### src/rtl/mips_multicycle.sv
// Shared-memory multi-cycle MIPS subset core, one instruction in flight.
// Define MIPS_MC_JUMP_EN to add the j instruction (opcode 0x02).
`timescale 1ns/1ps
module mips_multicycle #(
    parameter logic [31:0] RESET_PC = 32'h0000_0000,
    parameter int          ADDR_W   = 32
) (
    input  logic              clock,
    input  logic              reset,
    output logic              mem_req,
    output logic              mem_we,
    output logic [ADDR_W-1:0] mem_addr,
    output logic [31:0]       mem_wdata,
    input  logic [31:0]       mem_rdata,
    input  logic              mem_ready,
    output logic [31:0]       pc,
    output logic [31:0]       ula_result,
    output logic [2:0]        state,
    output logic              trap
);
    typedef enum logic [2:0] {
        S_FETCH  = 3'd0,
        S_DECODE = 3'd1,
        S_EXEC   = 3'd2,
        S_MEM    = 3'd3,
        S_WB     = 3'd4,
        S_TRAP   = 3'd7
    } state_t;

    localparam logic [5:0] OP_R    = 6'h00;
    localparam logic [5:0] OP_J    = 6'h02;
    localparam logic [5:0] OP_BEQ  = 6'h04;
    localparam logic [5:0] OP_BNE  = 6'h05;
    localparam logic [5:0] OP_ADDI = 6'h08;
    localparam logic [5:0] OP_LW   = 6'h23;
    localparam logic [5:0] OP_SW   = 6'h2B;

    localparam logic [5:0] F_SLL = 6'h00;
    localparam logic [5:0] F_ADD = 6'h20;
    localparam logic [5:0] F_SUB = 6'h22;
    localparam logic [5:0] F_AND = 6'h24;
    localparam logic [5:0] F_OR  = 6'h25;
    localparam logic [5:0] F_SLT = 6'h2A;

`ifdef MIPS_MC_JUMP_EN
    localparam bit JUMP_EN = 1'b1;
`else
    localparam bit JUMP_EN = 1'b0;
`endif

    state_t      state_q, state_d;
    logic [31:0] pc_q, ir_q, a_q, b_q, alu_q, mdr_q;
    logic [31:0] rf_q [32];

    logic [5:0]  op, fn;
    logic [4:0]  rs, rt, rd, sh;
    logic [31:0] simm, addr_calc, exec_res, addr_full;
    logic        r_ok, op_ok, is_mem, is_br;

    assign op   = ir_q[31:26];
    assign rs   = ir_q[25:21];
    assign rt   = ir_q[20:16];
    assign rd   = ir_q[15:11];
    assign sh   = ir_q[10:6];
    assign fn   = ir_q[5:0];
    assign simm = {{16{ir_q[15]}}, ir_q[15:0]};

    assign addr_calc = a_q + simm;
    assign is_mem    = (op == OP_LW) || (op == OP_SW);
    assign is_br     = (op == OP_BEQ) || (op == OP_BNE);

    always_comb begin
        r_ok  = (op == OP_R) &&
                (fn inside {F_SLL, F_ADD, F_SUB, F_AND, F_OR, F_SLT});
        op_ok = r_ok || is_mem || is_br || (op == OP_ADDI) ||
                (JUMP_EN && (op == OP_J));
    end

    // Non-R opcodes reaching EXEC all want A + sign_ext(imm).
    always_comb begin
        exec_res = addr_calc;
        if (op == OP_R) begin
            case (fn)
                F_SUB:   exec_res = a_q - b_q;
                F_AND:   exec_res = a_q & b_q;
                F_OR:    exec_res = a_q | b_q;
                F_SLT:   exec_res = {31'b0, $signed(a_q) < $signed(b_q)};
                F_SLL:   exec_res = b_q << sh;
                default: exec_res = a_q + b_q;
            endcase
        end
    end

    always_ff @(posedge clock) begin
        if (reset) state_q <= S_FETCH;
        else       state_q <= state_d;
    end

    always_comb begin
        state_d   = state_q;
        mem_req   = 1'b0;
        mem_we    = 1'b0;
        addr_full = pc_q;
        unique case (state_q)
            S_FETCH: begin
                mem_req = 1'b1;
                if (mem_ready) state_d = S_DECODE;
            end
            S_DECODE: state_d = op_ok ? S_EXEC : S_TRAP;
            S_EXEC: begin
                if (is_mem)
                    state_d = (addr_calc[1:0] != 2'b00) ? S_TRAP : S_MEM;
                else if (is_br || op == OP_J)
                    state_d = S_FETCH;
                else
                    state_d = S_WB;
            end
            S_MEM: begin
                mem_req   = 1'b1;
                mem_we    = (op == OP_SW);
                addr_full = alu_q;
                if (mem_ready) state_d = (op == OP_SW) ? S_FETCH : S_WB;
            end
            S_WB:    state_d = S_FETCH;
            default: state_d = S_TRAP;
        endcase
    end

    logic [4:0]  wb_dst;
    logic [31:0] wb_val;
    assign wb_dst = (op == OP_R) ? rd : rt;
    assign wb_val = (op == OP_LW) ? mdr_q : alu_q;

    always_ff @(posedge clock) begin
        if (reset) begin
            pc_q  <= RESET_PC;
            ir_q  <= '0;
            a_q   <= '0;
            b_q   <= '0;
            alu_q <= '0;
            mdr_q <= '0;
            for (int i = 0; i < 32; i++) rf_q[i] <= '0;
        end else begin
            case (state_q)
                S_FETCH: if (mem_ready) begin
                    ir_q <= mem_rdata;
                    pc_q <= pc_q + 32'd4;
                end
                S_DECODE: begin
                    a_q   <= (rs == 5'd0) ? 32'd0 : rf_q[rs];
                    b_q   <= (rt == 5'd0) ? 32'd0 : rf_q[rt];
                    alu_q <= pc_q + {simm[29:0], 2'b00};
                end
                S_EXEC: begin
                    if (is_br) begin
                        if ((a_q == b_q) == (op == OP_BEQ)) pc_q <= alu_q;
                    end else if (op == OP_J) begin
                        pc_q <= {pc_q[31:28], ir_q[25:0], 2'b00};
                    end else begin
                        alu_q <= exec_res;
                    end
                end
                S_MEM: if (mem_ready && op == OP_LW) mdr_q <= mem_rdata;
                S_WB:  if (wb_dst != 5'd0) rf_q[wb_dst] <= wb_val;
                default: ;
            endcase
        end
    end

    assign mem_addr   = addr_full[ADDR_W-1:0];
    assign mem_wdata  = b_q;
    assign pc         = pc_q;
    assign ula_result = alu_q;
    assign state      = state_q;
    assign trap       = (state_q == S_TRAP);
endmodule

### config.mk
export PLATFORM = asap7
export DESIGN_NAME = mips_multicycle
export DESIGN_NICKNAME = d
export VERILOG_FILES = /design/src/rtl/mips_multicycle.sv
export SDC_FILE = /design/constraint.sdc
export NUM_CORES = 2
export LEC_CHECK = 0
export BUFFER_PORTS_ARGS = -buffer_cell BUFx4_ASAP7_75t_R
export CORE_MARGIN = 2
export CORE_UTILIZATION = 45
export CORNER = TC
export DETAILED_ROUTE_END_ITERATION = 12
export PLACE_DENSITY = 0.6
export SETUP_SLACK_MARGIN = 50.0
export SLEW_MARGIN = 20
export SYNTH_ARGS = -nofsm -noshare
export SYNTH_HDL_FRONTEND = slang
export SYNTH_SLANG_ARGS = --single-unit
### constraint.sdc
# times in ps, capacitances in fF
create_clock -name clock -period 1790 [get_ports clock]
set_input_delay 179 -clock clock [delete_from_list [all_inputs] [get_ports clock]]
set_output_delay 179 -clock clock [all_outputs]
set_load 5 [all_outputs]
==> summary by stage <==
Status
The run finished with clean final reports.

Timing
In the post-route analysis, the smallest setup slack over all paths is about 1000 ps. The number of hold violations in the final report is 0. Headroom to the max-slew limit came out at around 14%.

Setup repair after global routing left no endpoint under its margin. The largest clock skew in the final design is 15.8 ps. The final setup TNS is 0 ps. Setup violations remaining at the end of the flow were counted as 0. The worst-margin pin slew is 275 ps. After layout, the worst path uses 42.1% of the clock period. The number of pins exceeding their max-slew limit in the final report is 0. The smallest clock period supported by the final layout is computed as about 750 ps. Timing would allow up to about 1300 MHz.

Clock tree
The post-CTS setup repair buffer count is 0. The CTS tree is built. Once the clock tree was built, the resizer swapped 0 gates to a different size. The clock-pin transition on the worst setup and hold timing paths is 16 ps. The H-tree depth is 3. The hold buffer count at CTS is 0. In this run, CTS created clock tree buffers numbering 72. The clock latency of the later-clocked register in the worst-skew pair is roughly 110 ps. The clock root buffer is BUFx16f.

Counting every sink on the clock net gives between 1000 and 1500. The maximum buffer depth of the clock tree is 3.

Global route
Global routing finished with a remaining overflow of 0. The wire length of the first global-routing pass is 56200 µm. In the global route stage, overall resource usage came out at approximately 15%. The number of global-route vias before repair is 81956. The pin count of the biggest net entering global routing is about 140.

Floorplan
The area of the core region is 2620 µm². The initial core utilization is 45.3%. For this design the top-level I/O count stands at approximately 170. The horizontal extent of the die is ~55 µm. The die area is approximately 3000 µm². The die is 55.3 µm tall.

The floorplan has 189 rows.

Critical path
The critical path goes through BUFx10 > BUFx24 > BUFx24 > BUFx3 > OA211x2 > OR3x1 > OA211x2 > INVx1 > AO21x1 > AO21x1 > OA21x2 > NOR2x1. Along the worst path, the maximum fanout reaches between 70 and 80. The largest individual stage delay along the critical path comes from the cell DFFHQNx3. The worst setup path is launched from a flop. The signal arrival time at the worst endpoint is 843 ps. The cell count of the worst reg-to-reg path is 12.

The flop-to-flop setup slack is 1036 ps. The worst setup path is captured at a flop. The longest individual stage delay on the worst path is between 100 and 150 ps.

The capture point of the worst reg-to-reg path is mem_wdata[4]. At the worst endpoint, the required time is about 1900 ps. The critical path in this run is classified as reg -> reg.

Synth
Of the total synthesized cell area, the portion taken by XOR and XNOR cells is 2.34%. For this run, the register share of the synthesized area comes to ~29%. The netlist area before placement is ~1200 µm². Ranked by total cell area, the synthesized netlist is headed by DFFHQNx1, OA211x2, OAI21x1, OR3x1, BUFx2.

By count the netlist is led by OR3x1, DFFHQNx1, OA211x2. The synthesized netlist devotes less than 1% of its cell area to adder and majority cells. The post-synthesis compound-gate area fraction is roughly a third. Summed over all instances, the cell type with the most area after synthesis is DFFHQNx1. The mean instance size in the synthesized netlist is approximately 0.12 µm². Synthesis produced a netlist whose cell count is 10115. After Yosys synthesis, and, or, nand and nor cells account for about a quarter of the synthesized area. The area fraction of the dominant cell type after synthesis is 29.5%. The primary flip-flop cell chosen by synthesis mapping is DFFHQNx1.

In the synthesized netlist the async set-or-reset flop fraction comes to 0%. The most common cell in the synthesized netlist is OR3x1. Counting every net in the synthesized netlist gives 10154. For this run, the number of Yosys warnings is 1. After synthesis, the largest family of logic cells by area is compound AO/OA/AOI/OAI gates. The unique cell type count in the Yosys netlist is 42. The register bit total from synthesis is 1197.

Worst hold path
The startpoint identified for the worst hold timing path is rf_q[18][11]. The worst hold path terminates at rf_q[18][11]. In this run the worst hold path is classified as reg -> reg. The worst hold path passes through 2 cells.

Routing
The number of vias in the routed layout is roughly 99000. The routed wirelength normalized by instance count is 4.07 µm. Dividing the detail-routed via count by the number of cells gives around 9.9. The first-iteration detailed-routing DRC count is ~3100. The detail route stage leaves a number of antenna-violating nets equal to 0.

For this run, design rule violations remaining after detail routing come to 0. The first detailed-routing pass ran for 6 iterations. The sum of routed wire length over all layers is just over 40000 µm.

Run
The number of maximum-capacitance violations is 0.

Finish
The count of nets after finishing is roughly 9500. The multi-input combinational cells in the finished layout cover a total of 719 µm². The post-route netlist has between 20 and 30% of its cells at a drive strength greater than 1. Across the whole layout, storage elements account for ~350 µm². The post-synthesis to final-layout area growth is 1.57%. The number of diodes is 0. The layout filler cell count is 13080.

Place
The placed wire-length estimate after detailed placement is 25600 µm. Port buffering added approximately 170 buffers. The congestion estimate from routability-driven global placement came to between 0.6 and 0.7.

At the placement stage, the worst setup path has a slack of between 1000 and 1500 ps.

Power
The proportion of power drawn by combinational gates is 42.4%. The fraction of power consumed by sequential logic is a little under a third. The power per standard cell area is 2390 nW/µm². The net switching fraction of the power is a little under two fifths. The net load switching power is between 1 and 1.5 mW. The internal power of the cells totals roughly 1.8 mW.

The worst-case IR drop observed on VDD is about 1.3 mV. The static power due to leakage is ~1200 nW. The clock group share of total power is a little over a quarter.
-- power by group through the flow --
stage          clock network, mW  logic (mW)  registers, mW
6_report                   0.772        1.22          0.883
5_1_grt                    0.795        1.25          0.882
4_1_cts                    0.771        1.19          0.882
3_5_place_dp                   0        1.18          0.908
3_3_place_gp                   0        1.18          0.908
2_1_floorplan                  0        1.01          0.869
-- placed cells by master, fill, tap and decap left out, types with 33 or more instances in the layout --
master / instances
AND2x2: 311
AND3x1: 133
AO21x1: 789
AO221x1: 67
BUFx24: 78
BUFx3: 164
BUFx4: 167
DFFHQNx1: 1184
INVx1: 778
MAJx2: 84
NAND2x1: 855
NOR2x1: 251
OA211x2: 1176
OA21x2: 237
OA22x2: 33
OAI21x1: 1078
OAI22x1: 77
OR2x2: 115
OR3x1: 1366
OR4x1: 43
XNOR2x2: 116
XOR2x2: 56
-- layout make-up --
type / instances / area share, %
clock inverter: 23 / 0.319
inverter: 787 / 2.88
clock buffer: 106 / 2.99
tap: 569 / 1.38
timing repair buffer: 379 / 3.61
sequential: 1197 / 29.0
multi-input combinational: 7005 / 59.8
-- kinds of logic (layout without fill, tap and decap cells) --
logic type	after synthesis	count (layout)
xor gates and xnor gates	173	173
adders and majority gates	88	88
and+or+nand+nor	3128	3128
buffers and inverters	1913	1295
AOI/OAI and AO/OA	3616	3616
DFF	1197	1197
-- worst max-delay path by stage --
stage / startpoint / endpoint / cells past startpoint
finish: flop / mem_wdata[4] / 12
global route: flop / mem_wdata[4] / 12
CTS: flop / a_q[15] / 11
detailed placement: reset / rf_q[24][31] / 7
global placement: reset / rf_q[24][31] / 7
floorplan: ir_q[0] / ula_result[30] / 17
-- per-stage QoR --
step / cells / hold WS (ps) / total power [mW] / area [µm²] / util, %
after global routing: 10066 / 63.6 / 2.92 / 1200 / 46.0
after CTS: 10048 / 63.1 / 2.84 / 1200 / 45.8
after global placement: 9912 / 62.5 / 2.08 / 1150 / 44.2
after floorplan: 10115 / 59.9 / 1.88 / 1180 / -
after detailed placement: 9919 / 62.5 / 2.09 / 1160 / 44.2
final: 10066 / 62.7 / 2.87 / 1200 / 46.0
-- worst max-delay path: cells and delay by family (launching register included) --
family                 cells  cell delay, ps
AO/OA/AOI/OAI              5             193
buffers and inverters      5             275
flip-flops                 1             109
AND/OR/NAND/NOR            2              40
-- flip-flops by register name, summed over array words and instances, names as in the netlist, named ones only --
| signal | flops |
|---|---|
| a_q | 32 |
| ir_q | 32 |
| mdr_q | 32 |
| mem_wdata | 32 |
| pc | 32 |
| rf_q | 992 |
| state | 3 |
| ula_result | 32 |
-- metal layers --
metal	wire (µm)	part of all wire [%]	track usage, %
M2	14100	35	34.4
M3	18900	46	29.5
M4	6210	15	5.84
M5	1670	4.1	4.08
M6	39	0.095	0.125
M7	26	0.063	0.0716
No activity file was read; power rests on OpenSTA's default activity.
